--- src/rtl/corr_search_ctrl.sv ---
// Correlation search sequencer: walks a raster grid of candidate start positions,
// launches the scorer once per candidate and keeps the highest-scoring position.
module corr_search_ctrl #(
  parameter logic [12:0] X_MIN   = 13'd0,
  parameter logic [12:0] X_MAX   = 13'd16,
  parameter logic [12:0] Y_MIN   = 13'd0,
  parameter logic [12:0] Y_MAX   = 13'd16,
  parameter logic [12:0] STEP    = 13'd1,
  parameter logic [15:0] TIMEOUT = 16'hFFFF
) (
  input  logic        iCLK,
  input  logic        iRST,
  input  logic        iStart,
  output logic        oBusy,
  output logic        oDone,
  output logic        oError,
  output logic [12:0] oXstart,
  output logic [12:0] oYstart,
  output logic        oCorrStart,
  input  logic        iCorrFinished,
  input  logic [31:0] iScore,
  output logic [12:0] oBestX,
  output logic [12:0] oBestY,
  output logic [31:0] oBestScore,
  output logic [15:0] oCount,
  output logic [2:0]  oState
);

  typedef enum logic [2:0] {
    S_IDLE, S_LAUNCH, S_WAIT_ACK, S_WAIT_DONE,
    S_SETTLE, S_COMPARE, S_ADVANCE, S_DONE
  } state_t;

  // An inverted window still scores the single candidate (X_MIN, Y_MIN).
  localparam logic SINGLE = (X_MIN > X_MAX) || (Y_MIN > Y_MAX);

  state_t      r_state;
  state_t      w_next;
  logic [12:0] r_x;
  logic [12:0] r_y;
  logic [12:0] r_best_x;
  logic [12:0] r_best_y;
  logic [31:0] r_best_score;
  logic [15:0] r_count;
  logic [15:0] r_tmo;
  logic        r_error;

  logic [13:0] w_x_next;
  logic [13:0] w_y_next;
  logic        w_x_fits;
  logic        w_y_fits;
  logic        w_tmo_hit;
  logic        w_better;

  assign w_x_next  = {1'b0, r_x} + {1'b0, STEP};
  assign w_y_next  = {1'b0, r_y} + {1'b0, STEP};
  assign w_x_fits  = !SINGLE && (w_x_next <= {1'b0, X_MAX});
  assign w_y_fits  = !SINGLE && (w_y_next <= {1'b0, Y_MAX});
  assign w_tmo_hit = ({1'b0, r_tmo} + 17'd1) >= {1'b0, TIMEOUT};
  assign w_better  = (r_count == 16'd0) || (iScore > r_best_score);

  // Scorer handshake: oCorrStart is a one-cycle launch; iCorrFinished must first
  // drop (scorer restarted) and then rise (result ready); iScore is read two
  // cycles after the rise so the scorer's registered result has settled.
  always_comb begin
    w_next     = r_state;
    oBusy      = (r_state != S_IDLE);
    oDone      = (r_state == S_DONE);
    oCorrStart = (r_state == S_LAUNCH);
    case (r_state)
      S_IDLE:      if (iStart) w_next = S_LAUNCH;
      S_LAUNCH:    w_next = S_WAIT_ACK;
      S_WAIT_ACK: begin
        if (w_tmo_hit)           w_next = S_DONE;
        else if (!iCorrFinished) w_next = S_WAIT_DONE;
      end
      S_WAIT_DONE: begin
        if (w_tmo_hit)          w_next = S_DONE;
        else if (iCorrFinished) w_next = S_SETTLE;
      end
      S_SETTLE:    w_next = S_COMPARE;
      S_COMPARE:   w_next = S_ADVANCE;
      S_ADVANCE:   w_next = (w_x_fits || w_y_fits) ? S_LAUNCH : S_DONE;
      S_DONE:      w_next = S_IDLE;
      default:     w_next = S_IDLE;
    endcase
  end

  always_ff @(posedge iCLK) begin
    if (iRST) begin
      r_state      <= S_IDLE;
      r_x          <= '0;
      r_y          <= '0;
      r_best_x     <= '0;
      r_best_y     <= '0;
      r_best_score <= '0;
      r_count      <= '0;
      r_tmo        <= '0;
      r_error      <= 1'b0;
    end else begin
      r_state <= w_next;
      case (r_state)
        S_IDLE: begin
          if (iStart) begin
            r_x          <= X_MIN;
            r_y          <= Y_MIN;
            r_best_x     <= '0;
            r_best_y     <= '0;
            r_best_score <= '0;
            r_count      <= '0;
            r_error      <= 1'b0;
          end
        end
        S_LAUNCH: r_tmo <= '0;
        S_WAIT_ACK, S_WAIT_DONE: begin
          r_tmo <= r_tmo + 16'd1;
          if (w_tmo_hit) r_error <= 1'b1;
        end
        S_COMPARE: begin
          // Strict compare: on a tie the earlier raster candidate stays best.
          if (w_better) begin
            r_best_score <= iScore;
            r_best_x     <= r_x;
            r_best_y     <= r_y;
          end
          if (r_count != 16'hFFFF) r_count <= r_count + 16'd1;
        end
        S_ADVANCE: begin
          if (w_x_fits) begin
            r_x <= w_x_next[12:0];
          end else if (w_y_fits) begin
            r_x <= X_MIN;
            r_y <= w_y_next[12:0];
          end
        end
        default: ;
      endcase
    end
  end

  assign oError     = r_error;
  assign oXstart    = r_x;
  assign oYstart    = r_y;
  assign oBestX     = r_best_x;
  assign oBestY     = r_best_y;
  assign oBestScore = r_best_score;
  assign oCount     = r_count;
  assign oState     = r_state;

endmodule

--- config.mk ---
export PLATFORM = asap7
export DESIGN_NAME = corr_search_ctrl
export DESIGN_NICKNAME = d
export VERILOG_FILES = /design/src/rtl/corr_search_ctrl.sv
export SDC_FILE = /design/constraint.sdc
export NUM_CORES = 1
export LEC_CHECK = 0
export ABC_CLOCK_PERIOD_IN_PS = 1333
export BUFFER_PORTS_ARGS = -buffer_cell BUFx2_ASAP7_75t_R
export CAP_MARGIN = 20
export CORE_ASPECT_RATIO = 1.75
export CORE_MARGIN = 1
export CORE_UTILIZATION = 60
export CORNER = WC
export CTS_BUF_LIST = BUFx16f_ASAP7_75t_R
export DETAILED_ROUTE_END_ITERATION = 8
export PLACE_DENSITY = 0.95
export SYNTH_ARGS = -nofsm -noshare
export SYNTH_HDL_FRONTEND = slang
export SYNTH_SLANG_ARGS = --single-unit
--- constraint.sdc ---
# times in ps, capacitances in fF
create_clock -name iCLK -period 1333 [get_ports iCLK]
set_clock_uncertainty 10 [all_clocks]
set_input_delay 66.65 -clock iCLK [delete_from_list [all_inputs] [get_ports iCLK]]
set_output_delay 66.65 -clock iCLK [all_outputs]
set_load 2 [all_outputs]
--- asap7_excerpts/config.mk ---
# From asap7/config.mk (excerpt)
# A value set with ?= is a default, which the design's own settings replace.
export DONT_USE_CELLS          = *x1p*_ASAP7* *xp*_ASAP7*
export DONT_USE_CELLS          += SDF* ICG*
export MIN_ROUTING_LAYER       ?= M2
export MIN_CLK_ROUTING_LAYER   ?= M4
export MAX_ROUTING_LAYER       ?= M7
--- asap7_excerpts/tech.lef ---
# From asap7/lef/asap7_tech_1x_201209.lef (excerpt)
LAYER M1
  TYPE ROUTING ;
  DIRECTION VERTICAL ;
  PITCH 0.036 ;
  WIDTH 0.018 ;
END M1
LAYER M2
  TYPE ROUTING ;
  DIRECTION HORIZONTAL ;
  WIDTH 0.018 ;
  PITCH 0.045 0.036 ;
END M2
LAYER M3
  TYPE ROUTING ;
  DIRECTION VERTICAL ;
  PITCH 0.036 ;
  WIDTH 0.018 ;
END M3
LAYER M4
  TYPE ROUTING ;
  DIRECTION HORIZONTAL ;
  PITCH 0.048 ;
  WIDTH 0.024 ;
END M4
LAYER M5
  TYPE ROUTING ;
  DIRECTION VERTICAL ;
  PITCH 0.048 ;
  WIDTH 0.024 ;
END M5
LAYER M6
  TYPE ROUTING ;
  DIRECTION HORIZONTAL ;
  PITCH 0.064 ;
  WIDTH 0.032 ;
END M6
LAYER M7
  TYPE ROUTING ;
  DIRECTION VERTICAL ;
  PITCH 0.064 ;
  WIDTH 0.032 ;
  TYPE ROUTING ;
  DIRECTION VERTICAL ;
END M7
# From asap7/lef/asap7sc7p5t_28_R_1x_220121a.lef (excerpt)
SITE asap7sc7p5t
  CLASS CORE ;
  SIZE 0.054 BY 0.270 ;
END asap7sc7p5t
--- asap7_excerpts/setRC.tcl ---
# From asap7/setRC.tcl (excerpt)
# Resistance in kohm and capacitance in fF, per um of wire. Final timing uses extracted values instead.
set_layer_rc -layer M2 -resistance 4.62311E-02 -capacitance 1.84542E-01
set_layer_rc -layer M3 -resistance 3.63251E-02 -capacitance 1.53955E-01
set_layer_rc -layer M4 -resistance 2.03083E-02 -capacitance 1.89434E-01
set_layer_rc -layer M5 -resistance 1.93005E-02 -capacitance 1.71593E-01
set_layer_rc -layer M6 -resistance 1.18619E-02 -capacitance 1.76146E-01
set_layer_rc -layer M7 -resistance 1.25311E-02 -capacitance 1.47030E-01
set_wire_rc -signal -resistance 3.23151E-02 -capacitance 1.73323E-01
set_wire_rc -clock -resistance 5.13971E-02 -capacitance 1.44549E-01
--- asap7_excerpts/cells.lib ---
/* Parts of the Liberty data used for synthesis and timing (excerpt, values as in the source). It
   holds, for a selection of cell families, the type with the most instances after synthesis (run
   1). It also covers part of the worst setup path after layout (run 1). Delay tables are given for
   some arcs of that path. All files have the units and conditions of the first. Everything else is
   left out. */
/* asap7/lib/NLDM/asap7sc7p5t_AO_RVT_SS_nldm_211120.lib.gz */
library (asap7sc7p5t_AO_RVT_SS_nldm_211120) {
  delay_model : table_lookup;
  capacitive_load_unit (1,ff);
  leakage_power_unit : "1pW";
  time_unit : "1ps";
  voltage_unit : "1V";
  nom_temperature : 100;
  nom_voltage : 0.63;
  operating_conditions (PVT_0P63V_100C) {
    process : 1;
    temperature : 100;
    voltage : 0.63;
  }
  cell (AO32x1_ASAP7_75t_R) {
    area : 0.11664;
    leakage_power () {
      value : 1602.66;
    }
    pin (Y) {
      direction : output;
      function : "(A1 * A2 * A3) + (B1 * B2)";
    }
    pin (A1) {
      direction : input;
      capacitance : 0.466978;
    }
    pin (A2) {
      direction : input;
      capacitance : 0.382854;
    }
    pin (A3) {
      direction : input;
      capacitance : 0.431154;
    }
    pin (B1) {
      direction : input;
      capacitance : 0.415392;
    }
    pin (B2) {
      direction : input;
      capacitance : 0.373094;
    }
  }
}
/* asap7/lib/NLDM/asap7sc7p5t_INVBUF_RVT_SS_nldm_220122.lib.gz */
library (asap7sc7p5t_INVBUF_RVT_SS_nldm_211120) {
  lu_table_template (delay_template_7x7_x1) {
    variable_1 : input_net_transition;
    variable_2 : total_output_net_capacitance;
  }
  cell (BUFx2_ASAP7_75t_R) {
    area : 0.0729;
    leakage_power () {
      value : 1885.9;
    }
    pin (Y) {
      direction : output;
      function : "A";
      timing () {
        related_pin : "A";
        timing_sense : positive_unate;
        timing_type : combinational;
        cell_rise (delay_template_7x7_x1) {
          index_1 ("5, 10, 20, 40, 80, 160, 320");
          index_2 ("1.44, 2.88, 5.76, 11.52, 23.04, 46.08, 92.16");
          values ( \
            "24.4071, 29.7048, 39.3654, 58.0474, 95.0163, 168.819, 316.285", \
            "26.3042, 31.6256, 41.1868, 59.9505, 96.839, 170.67, 318.201", \
            "29.897, 35.1704, 44.8399, 63.53, 100.531, 174.337, 321.807", \
            "36.702, 41.9959, 51.6744, 70.2806, 107.291, 181.112, 328.579", \
            "46.8935, 52.3365, 62.1418, 80.8792, 117.768, 191.583, 339.081", \
            "60.9308, 66.7068, 76.5867, 95.437, 132.318, 205.994, 353.48", \
            "79.8397, 86.3696, 96.8407, 115.442, 152.355, 226.391, 373.977" \
          );
        }
      }
    }
    pin (A) {
      direction : input;
      capacitance : 0.5065;
    }
  }
  cell (INVx1_ASAP7_75t_R) {
    area : 0.04374;
    leakage_power () {
      value : 707.158;
    }
    pin (Y) {
      direction : output;
      function : "!A";
    }
    pin (A) {
      direction : input;
      capacitance : 0.578766;
    }
  }
}
/* asap7/lib/NLDM/asap7sc7p5t_SEQ_RVT_SS_nldm_220123.lib */
library (asap7sc7p5t_SEQ_RVT_SS_nldm_220123) {
  lu_table_template (delay_template_7x7) {
    variable_1 : input_net_transition;
    variable_2 : total_output_net_capacitance;
  }
  cell (DFFHQNx1_ASAP7_75t_R) {
    area : 0.2916;
    leakage_power () {
      value : 3148.24;
    }
    pin (QN) {
      direction : output;
      function : "IQN";
      timing () {
        related_pin : "CLK";
        timing_sense : non_unate;
        timing_type : rising_edge;
        cell_rise (delay_template_7x7) {
          index_1 ("5, 10, 20, 40, 80, 160, 320");
          index_2 ("0.72, 1.44, 2.88, 5.76, 11.52, 23.04, 46.08");
          values ( \
            "68.8935, 76.5347, 89.0468, 110.158, 148.157, 222.098, 369.315", \
            "70.7005, 78.3365, 90.8545, 111.962, 149.964, 223.905, 371.122", \
            "74.3807, 82.0118, 94.5251, 115.641, 153.635, 227.579, 374.803", \
            "81.1795, 88.81, 101.323, 122.435, 160.434, 234.392, 381.591", \
            "91.51, 99.1698, 111.686, 132.8, 170.79, 244.732, 391.961", \
            "106.218, 113.873, 126.389, 147.51, 185.513, 259.439, 406.666", \
            "126.752, 134.408, 146.944, 168.06, 206.058, 280.033, 427.459" \
          );
        }
      }
    }
    pin (CLK) {
      direction : input;
      capacitance : 0.446638;
    }
    pin (D) {
      direction : input;
      capacitance : 0.524726;
    }
    ff (IQN,IQNN) {
      clocked_on : "CLK";
      next_state : "!D";
    }
  }
}
/* asap7/lib/NLDM/asap7sc7p5t_SIMPLE_RVT_SS_nldm_211120.lib.gz */
library (asap7sc7p5t_SIMPLE_RVT_SS_nldm_211120) {
  lu_table_template (delay_template_7x7_x1) {
    variable_1 : input_net_transition;
    variable_2 : total_output_net_capacitance;
  }
  cell (NAND2x1_ASAP7_75t_R) {
    area : 0.08748;
    pin (Y) {
      direction : output;
      function : "(!A) + (!B)";
      timing () {
        related_pin : "A";
        timing_sense : negative_unate;
        timing_type : combinational;
        cell_rise (delay_template_7x7_x1) {
          index_1 ("5, 10, 20, 40, 80, 160, 320");
          index_2 ("0.72, 1.44, 2.88, 5.76, 11.52, 23.04, 46.08");
          values ( \
            "15.0962, 19.883, 29.2549, 47.7918, 84.6969, 158.391, 305.688", \
            "16.7544, 21.5823, 30.9931, 49.4975, 86.3887, 160.096, 307.408", \
            "20.3222, 25.1208, 34.5319, 53.1347, 90.0094, 163.691, 310.89", \
            "27.0473, 32.5429, 42.1174, 60.3528, 97.3364, 171.251, 318.23", \
            "36.5192, 44.0199, 56.3233, 75.6876, 112.783, 186.234, 333.076", \
            "49.6106, 59.9014, 76.6312, 102.907, 143.096, 216.843, 363.528", \
            "67.8863, 81.7722, 104.887, 140.586, 195.538, 278.349, 425.004" \
          );
        }
      }
    }
    pin (A) {
      direction : input;
      capacitance : 0.924899;
    }
    pin (B) {
      direction : input;
      capacitance : 0.924444;
    }
  }
}
# [Use of the excerpt's cells after synthesis (run 1)]
[synth_cell_usage] lib_cell="BUFx2" n=110 total_area_um2=8.019
[synth_cell_usage] lib_cell="INVx1" n=106 total_area_um2=4.636
[synth_cell_usage] lib_cell="DFFHQNx1" n=104 total_area_um2=30.326
[synth_cell_usage] lib_cell="AO32x1" n=51 total_area_um2=5.949
[synth_cell_usage] lib_cell="NAND2x1" n=25 total_area_um2=2.187
[synth_cell_usage] lib_cell="types not in the excerpt (33)" n=368 total_area_um2=38.462
[synth_cell_usage] lib_cell="all cells" n=764 total_area_um2=89.580

# [Worst setup path after layout (run 1), arc by arc]
# Loads are pin plus wire capacitance. Wire resistance can move a delay away from a plain table lookup.
[layout_path_start] path_type="reg-to-reg" launch_clk_at_ps=68.3
[layout_path_arcs] lib_cell="DFFHQNx1" arc="CLK to QN" edges="rise to rise" input_wire_delay_ps=0.0 input_transition_ps=21.4 load_fF=7.10 arc_delay_ps=124.8 t_out_ps=193.1
[layout_path_arcs] lib_cell="INVx1" arc="A to Y" edges="rise to fall" input_wire_delay_ps=0.5 input_transition_ps=119.0 load_fF=5.37 arc_delay_ps=69.6 t_out_ps=263.1
[layout_path_arcs] lib_cell="OR3x1" arc="A to Y" edges="fall to fall" input_wire_delay_ps=0.5 input_transition_ps=81.7 load_fF=6.92 arc_delay_ps=94.4 t_out_ps=358.1
[layout_path_arcs] lib_cell="OR3x1" arc="A to Y" edges="fall to fall" input_wire_delay_ps=1.6 input_transition_ps=84.2 load_fF=0.60 arc_delay_ps=57.8 t_out_ps=417.5
[layout_path_arcs] lib_cell="OR4x1" arc="D to Y" edges="fall to fall" input_wire_delay_ps=0.0 input_transition_ps=19.2 load_fF=0.97 arc_delay_ps=61.7 t_out_ps=479.3
[layout_path_arcs] lib_cell="NAND2x1" arc="A to Y" edges="fall to rise" input_wire_delay_ps=0.1 input_transition_ps=24.8 load_fF=14.68 arc_delay_ps=110.1 t_out_ps=589.5
[layout_path_arcs] lib_cell="BUFx2" arc="A to Y" edges="rise to rise" input_wire_delay_ps=0.7 input_transition_ps=229.1 load_fF=16.48 arc_delay_ps=117.4 t_out_ps=707.6
[layout_path_arcs] lib_cell="AO32x1" arc="A3 to Y" edges="rise to rise" input_wire_delay_ps=6.0 input_transition_ps=133.5 load_fF=0.91 arc_delay_ps=54.2 t_out_ps=767.9
[layout_capture] arrival_ps=768.0 required_ps=1365.4 setup_slack_ps=597.3

==> results of run 1 <==
## power breakdown
| part | switching (mW) | internal [mW] |
|---|---|---|
| Sequential | 0.00606 | 0.0809 |
| Combinational | 0.0431 | 0.0314 |
| Clock | 0.0315 | 0.0429 |
| Total | 0.0807 | 0.155 |
## cell type report
class,count,area [um^2],share of cell area [%]
Inverter,106,4.67,4.68
Timing Repair Buffer,131,9.56,9.60
Clock buffer,10,3.21,3.22
Tie cell,16,0.700,0.702
Tap cell,118,3.44,3.45
Sequential cell,104,30.3,30.4
Clock inverter,6,1.30,1.30
Multi-Input combinational cell,442,46.5,46.6
## logic make-up (layout without fill, tap and decap cells)
group | count (synthesis) | in the layout | synth area share (%)
and+or+nand+nor | 231 | 231 | 23.8
buffers and inverters | 217 | 253 | 14.2
AOI/OAI and AO/OA | 184 | 184 | 23.3
DFF | 104 | 104 | 33.9
xor gates and xnor gates | 25 | 25 | 4.48
adders and majority gates | 2 | 2 | 0.293
other | 1 | 16 | 0.0488
## state kept, by name, summed over array words and instances, names as in the netlist
name and flops:
oBestScore 32, oBestX 5, oYstart 13, oCount 16, oXstart 5, r_tmo 16
oError 1, oState 3, oBestY 13
## placed cells by master, fill, tap and decap left out, types with 25 or more instances in the layout
cell type | synthesis | layout
NOR2x1 | 35 | 35
OR2x2 | 25 | 25
OA21x2 | 29 | 29
NAND2x1 | 25 | 25
AND2x2 | 44 | 44
INVx1 | 106 | 105
DFFHQNx1 | 104 | 104
OR3x1 | 39 | 39
AO21x1 | 30 | 30
BUFx2 | 110 | 130
AO32x1 | 51 | 51
## how the worst min path moves through the flow
stage,start,end,slack (ps),cells past startpoint
floorplan,r_tmo[13],r_tmo[13],72,1
global placement,r_tmo[13],r_tmo[13],76,1
detailed placement,r_tmo[13],r_tmo[13],78,1
CTS,iRST,oXstart[1],45,2
global route,iRST,oXstart[1],46,2
finish,iRST,oXstart[1],46,2
## worst max-delay path: cells and delay by family, from the launching register on
| family | cells | cell delay [ps] |
|---|---|---|
| flops | 1 | 125 |
| buf+inv | 2 | 187 |
| compound gates | 1 | 54 |
| simple gates | 4 | 324 |
## layer usage
layer	GRT usage [%]	vias up	share of wire (%)
M1	-	2635	-
M4	2.71	98	8.8
M5	4.19	0	5.8
M3	25.3	405	56
M2	19.7	3586	30
M7	0	-	0
M6	0	0	0
## through the flow
step / utilization [%] / hold WS [ps] / setup slack [ps] / instances
final: 68.2 / 45.7 / 597 / 933
after global routing: 68.2 / 46.1 / 577 / 933
after CTS: 68.2 / 44.8 / 613 / 933
after detailed placement: 65.1 / 77.7 / 613 / 917
after global placement: 65.1 / 75.9 / 621 / 917
after floorplan: - / 71.9 / 755 / 779
==> flow_summary.ini, run 1 <==
[route]
final_antenna_net_count = 0
wl_m2_um = 539
route.vias.total = 6724
route.m4.wl_um = 161
drt_pass1_iterations = 4
drtIter0Drc = 226
avgViaCountPerCell = 7.21
wirelength_um = 1830
post_drt_wl_per_cell_um = 1.96
dr_wl_m3_um = 1020
drc = 0

[critical_path]
arrival_ps = 768
r2r_start = oState[1]
crit_top_cell = OR3x1
end_kind = register
critical_path.max_fanout = 27
critPathKind = register to register
slowest_delay_ps = 125
crit_start = oState[1]
start_kind = register
endpoint = oBestScore[24]
critPathRequiredTime_ps = 1365
worstReg2RegEnd = oBestScore[24]
worstPathCellList = INVx1, OR3x1, OR3x1, OR4x1, NAND2x1, BUFx2, AO32x1
reg2reg_slack_ps = 597
reg2regPathDepth = 7
cp_slowest_cell = DFFHQNx1

[synth]
ys_top_cells_by_count = BUFx2, INVx1, DFFHQNx1, AO32x1, AND2x2
synthTopCellsByArea = DFFHQNx1, BUFx2, AO32x1
synth.top_cell.area_share_pct = 33.9
yosysSeqAreaShare_pct = 33.9
syn_inst = 764
yosysMostFrequentCell = BUFx2
yosys_register_bits = 104
ys.flop_type = DFFHQNx1
ys_async_sr_fraction_pct = 0
synth_area_leader_cell = DFFHQNx1
syn_avg_cell_area_um2 = 0.117
syn_area_um2 = 89.6
yosysUniqueCellTypes = 38
yosysWarnings = 1

[die]
initial_core_util_pct = 61.3
io_pins = 143
design.core.area_um2 = 146
die_x_um = 11.2
std_cell_rows = 59
die_area_um2 = 204
die_h_um = 18.2

[clock_network]
cts_setup_buffers = 0
cts.clk_slew.worst_paths_ps = 21
clock_latency_ps = 68
clockBufferDepth = 2
cts_hold_buf = 0
cts_max_level = 3
cts_tree = built
ctsResizeCount = 0
clockRootBuffer = BUFx16f
clkSinkCount = 104
numCtsBuffers = 9

[placement]
port_buffers = 126
finalWeightedCongestion = 0.526
dp_hpwl_um = 1400
placed_area_um2 = 95.2

[sta]
min_period_ps = 736
finalHoldViolCount = 0
rsz0062_at_grt = no
drv_slew = 0
period_share_pct = 55.2
finalSetupViolations = 0
setup-tns-final_ps = 0
slew_headroom_pct = 14.6
max_freq_mhz = 1360
worst_pin_slew_ps = 273

[power]
powerDensity_nw_per_um2 = 2380
peakVddDrop_mv = 1.14
power.total_mw = 0.237
p_leak_nw = 1300

[final_layout]
nNetsFinal = 846
fillers = 737
stdcell_area_um2 = 99.7
layout-drive-gt1-share_pct = 36.6
diodes = 0
syn_to_final_growth_pct = 11.3

[global_routing]
grt_overflow_total = 0
grt_first_pass_wirelength_um = 2870
grt_pass1_vias = 6288
grt_max_degree = 55
track_usage_pct = 10.8

[worst_hold_path]
worstHoldPathType = primary input to register

[status]
outcome = completed

[run]
maxCapViolations = 0
Power figures use the tool's default switching activity.
==> run 2, diff against run 1 <==
Settings changed: ABC_CLOCK_PERIOD_IN_PS 1333 to 630, CORE_UTILIZATION 60 to 51, PLACE_DENSITY 0.95 to 0.89.
Clock period 1333 ps to 630 ps, I/O delays scaled along.
==> run 2 against run 1 <==
Against the previous run:
- total power rose by 110%
- final area rose by 0.42%
- clock power rose by 93%
- critical path depth did not move
- routed wire length rose by 0.99%
- sequential power rose by 110%
- non-clock buffer count rose by 15
- global-route usage fell by 1.3 points
- final cell count rose by 2.6%
- worst setup slack got worse by 540 ps
- combinational power rose by 130%
- clock-buffer cell count did not move
- critical path type unchanged
- critical endpoint is now oCount[1]
- highest routed layer unchanged
==> flow_summary.ini, run 2 (same netlist as run 1, synthesis figures left out) <==
[status]
outcome = completed

[power]
power.total_mw = 0.496
powerDensity_nw_per_um2 = 4950
p_int_mw = 0.331
pwr-share-comb_pct = 34.3
p_sw_share_pct = 33.0
power_switching_mw = 0.164
p_leak_nw = 1320
peakVddDrop_mv = 2.27
power_frac_clock_pct = 29.1
seq_power_share_pct = 36.6

[global_routing]
grt_first_pass_wirelength_um = 2970
grt_pass1_vias = 6370
track_usage_pct = 9.50
grt_overflow_total = 0
grt_max_degree = 49

[clock_network]
cts_hold_buf = 0
numCtsBuffers = 9
ctsResizeCount = 0
cts_tree = built
clockBufferDepth = 2
clock_latency_ps = 68
clkSinkCount = 104
clockRootBuffer = BUFx16f
cts_setup_buffers = 0
cts.clk_slew.worst_paths_ps = 18
cts_max_level = 3

[final_layout]
syn_to_final_growth_pct = 11.7
nNetsFinal = 861
fillers = 908
layout-drive-gt1-share_pct = 37.4
final_common_cell = BUFx2
layout.cells.most_common_list = BUFx2, INVx1, DFFHQNx1
largest_register_ff_count = 32
layout.cells.non_filler = 957
diodes = 0
postLayoutCoreUtil_pct = 58.0
stdcell_area_um2 = 100

[critical_path]
crit_top_cell = OR5x1
slowest_delay_ps = 100
start_kind = register
path_buf_inv = 0
cp_slowest_cell = OR5x1
end_kind = register
critical_path.max_fanout = 8
path_delay_family = simple AND/OR/NAND/NOR gates
arrival_ps = 612
critPathKind = register to register
worstPathCellList = OR4x1, OR5x1, OR5x1, OA21x2, NOR2x2, OR2x2, AO21x2
critPathRequiredTime_ps = 667

[sta]
finalHoldViolCount = 0
rsz0062_at_grt = no
slew_headroom_pct = 26.3
period_share_pct = 91.4
max_freq_mhz = 1740
drv_slew = 0
setup-tns-final_ps = 0
min_period_ps = 576
worst_pin_slew_ps = 236
finalSetupViolations = 0

[placement]
placed_cells = 942
placed_area_um2 = 96.6
finalWeightedCongestion = 0.529
port_buffers = 126
dp_hpwl_um = 1430

[die]
die_area_um2 = 235
io_pins = 143
die_h_um = 19.5
initial_core_util_pct = 51.9
design.core.area_um2 = 173
die_x_um = 12.0
std_cell_rows = 64

[route]
drtIter0Drc = 179
final_antenna_net_count = 0
top_layer_used = M5
dr_wl_m3_um = 1040
wl_m2_um = 580
route.vias.total = 6726
route.m4.wl_um = 146
wirelength_um = 1840
drt_pass1_iterations = 4
drc = 0
avgViaCountPerCell = 7.03
post_drt_wl_per_cell_um = 1.93

[worst_hold_path]
worstHoldPathType = primary input to register

[run]
maxCapViolations = 0
## run 2: cell count changes in the layout (fill, tap and decap cells not counted)
cell	before	now
BUFx2	130	141
CKINVDCx5p33	2	0
INVx6	2	0
CKINVDCx6p67	1	0
INVx2	0	2
BUFx3	1	5
INVx1	105	107
## run 2: final cells by class
type	count	area, um^2	area share [%]
repair buffers	146	10.7	10.7
multi-input cells	442	46.5	46.4
well taps	128	3.73	3.73
tie cells	16	0.700	0.699
inverters	106	4.67	4.66
flip-flops and latches	104	30.3	30.3
clock buffers	10	3.21	3.20
clock inverters	5	0.277	0.277
## run 2: worst paths after layout
path,from,end,slack (ps),cells past startpoint
hold reg to reg,r_tmo[13],r_tmo[13],79,1
hold / removal,iRST,r_tmo[9],6,2
setup / recovery,oCount[2],oCount[1],54,7
setup reg to reg,oCount[2],oCount[1],54,7
## run 2: power groups by stage
stage          clock network (mW)  registers (mW)  logic (mW)
3_5_place_dp                    0           0.186       0.170
2_1_floorplan                   0           0.183       0.146
6_report                    0.144           0.181       0.170
5_1_grt                     0.150           0.182       0.178
4_1_cts                     0.146           0.181       0.170
3_3_place_gp                    0           0.186       0.168
## run 2: layer usage
layer,vias to the layer above,track usage (%)
M5,0,3.23
M4,82,2.26
M1,2664,-
M7,-,0
M6,0,0
M3,398,22.5
M2,3582,17.6
## run 2: per-stage QoR
stage	setup slack, ps	hold WS [ps]
2_1_floorplan	52.2	71.9
6_report	54.4	6.22
3_3_place_gp	64.7	76.2
4_1_cts	61.5	6.97
5_1_grt	41.9	9.45
3_5_place_dp	58.8	76.2
==> run 3, diff against run 2 <==
Settings changed: PLACE_DENSITY 0.89 to unset, PLACE_DENSITY_LB_ADDON set to 0.05.
==> run 3 against run 2 <==
Against the previous run:
- routed wire length is 1.7% higher
- global-route usage is 0.13 points higher
- sequential power hardly changed
==> flow_summary.ini, run 3 (same netlist as run 1, synthesis figures left out) <==
[placement]
finalWeightedCongestion = 0.579
placed_area_um2 = 96.0
port_buffers = 126
dp_hpwl_um = 1430

[sta]
worst_pin_slew_ps = 276
drv_slew = 0
finalHoldViolCount = 0
max_freq_mhz = 1750
period_share_pct = 90.9
slew_headroom_pct = 13.8
rsz0062_at_grt = no
finalSetupViolations = 0
min_period_ps = 572
setup-tns-final_ps = 0

[global_routing]
grt_first_pass_wirelength_um = 2990
track_usage_pct = 9.63
grt_overflow_total = 0
grt_pass1_vias = 6419
grt_max_degree = 85

[clock_network]
cts_hold_buf = 0
cts_max_level = 3
clockBufferDepth = 2
cts_tree = built
cts.clk_slew.worst_paths_ps = 18
cts_setup_buffers = 0
clock_latency_ps = 69
clkSinkCount = 104
numCtsBuffers = 9
clockRootBuffer = BUFx16f
ctsResizeCount = 0

[route]
post_drt_wl_per_cell_um = 1.98
final_antenna_net_count = 0
wirelength_um = 1880
dr_wl_m3_um = 1070
route.m4.wl_um = 100
wl_m2_um = 632
drc = 0
drt_pass1_iterations = 4
avgViaCountPerCell = 6.94
route.vias.total = 6585
drtIter0Drc = 114

[final_layout]
diodes = 0
largest_register_ff_count = 32
stdcell_area_um2 = 99.3
postLayoutCoreUtil_pct = 57.5
nNetsFinal = 852
layout.cells.most_common_list = BUFx2, INVx1, DFFHQNx1
final_common_cell = BUFx2
syn_to_final_growth_pct = 10.9
layout-drive-gt1-share_pct = 37.0

[critical_path]
worstReg2RegEnd = oBestY[10]
crit_start = oBestScore[23]
slowest_delay_ps = 93
critical_path.max_fanout = 34
cp_slowest_cell = DFFHQNx1
end_kind = register
reg2reg_slack_ps = 58
critPathRequiredTime_ps = 665
endpoint = oBestY[10]
worstPathCellList = XOR2x2, AND5x1, AND4x1, OA211x2, OR5x1, AND3x1, BUFx3, AO32x1
critPathKind = register to register
start_kind = register
r2r_start = oBestScore[23]
reg2regPathDepth = 8
arrival_ps = 607

[power]
seq_power_share_pct = 37.4
powerDensity_nw_per_um2 = 4900
pwr-share-comb_pct = 34.0
p_leak_nw = 1300
power_frac_clock_pct = 28.6
power_switching_mw = 0.164
p_int_mw = 0.321
peakVddDrop_mv = 2.15
p_sw_share_pct = 33.7

[worst_hold_path]
holdPathStages = 2
min_from = iRST
worstHoldPathType = primary input to register

[die]
io_pins = 143
initial_core_util_pct = 51.9
die_area_um2 = 235
die_h_um = 19.5
std_cell_rows = 64
design.core.area_um2 = 173
die_x_um = 12.0

[status]
outcome = completed

[run]
maxCapViolations = 0
==> run 3: power groups by stage <==
| stage | sequential (mW) | clock (mW) | combinational, mW |
|---|---|---|---|
| 3_5_place_dp | 0.186 | 0 | 0.166 |
| 2_1_floorplan | 0.183 | 0 | 0.146 |
| 6_report | 0.182 | 0.139 | 0.166 |
| 3_3_place_gp | 0.186 | 0 | 0.164 |
| 5_1_grt | 0.183 | 0.145 | 0.175 |
| 4_1_cts | 0.182 | 0.141 | 0.166 |
==> run 3: worst min path at each step <==
stage            endpoint  slack [ps]
2_1_floorplan   r_tmo[13]          72
3_3_place_gp    r_tmo[13]          75
3_5_place_dp    r_tmo[13]          76
4_1_cts         r_tmo[15]           9
5_1_grt         r_tmo[15]          11
6_report       oCount[13]          10
==> run 3: layout make-up <==
type	count	area, um^2
Inverter	106	4.67
Clock buffer	9	2.89
Timing Repair Buffer	137	10.1
Tap cell	128	3.73
Sequential cell	104	30.3
Tie cell	16	0.700
Multi-Input combinational cell	442	46.5
Fill cell	1004	73.3
Clock inverter	7	0.481
==> run 3: metrics by stage <==
step	hold WS (ps)	instances	total power, mW	worst slack [ps]
3_5_place_dp	75.8	933	0.352	58.7
2_1_floorplan	71.9	779	0.330	52.2
5_1_grt	10.8	949	0.502	37.7
3_3_place_gp	75.2	933	0.350	63.1
4_1_cts	8.86	949	0.489	60.1
6_report	10.1	949	0.486	57.6
==> run 3: metal layers <==
layer	GRT usage [%]	part of all wire, %	vias to the layer above
M3	23.3	57	340
M1	-	-	2647
M5	3.12	3.9	0
M7	0	0	-
M2	17.6	34	3501
M6	0	0	0
M4	2.04	5.3	97
==> run 3: critical path: cells and delay by family, from the launching register on <==
family	cells	cell delay, ps
AND/OR/NAND/NOR	4	202
AO/OA/AOI/OAI	2	105
flip-flops	1	93
buffers and inverters	1	68
XOR/XNOR	1	60
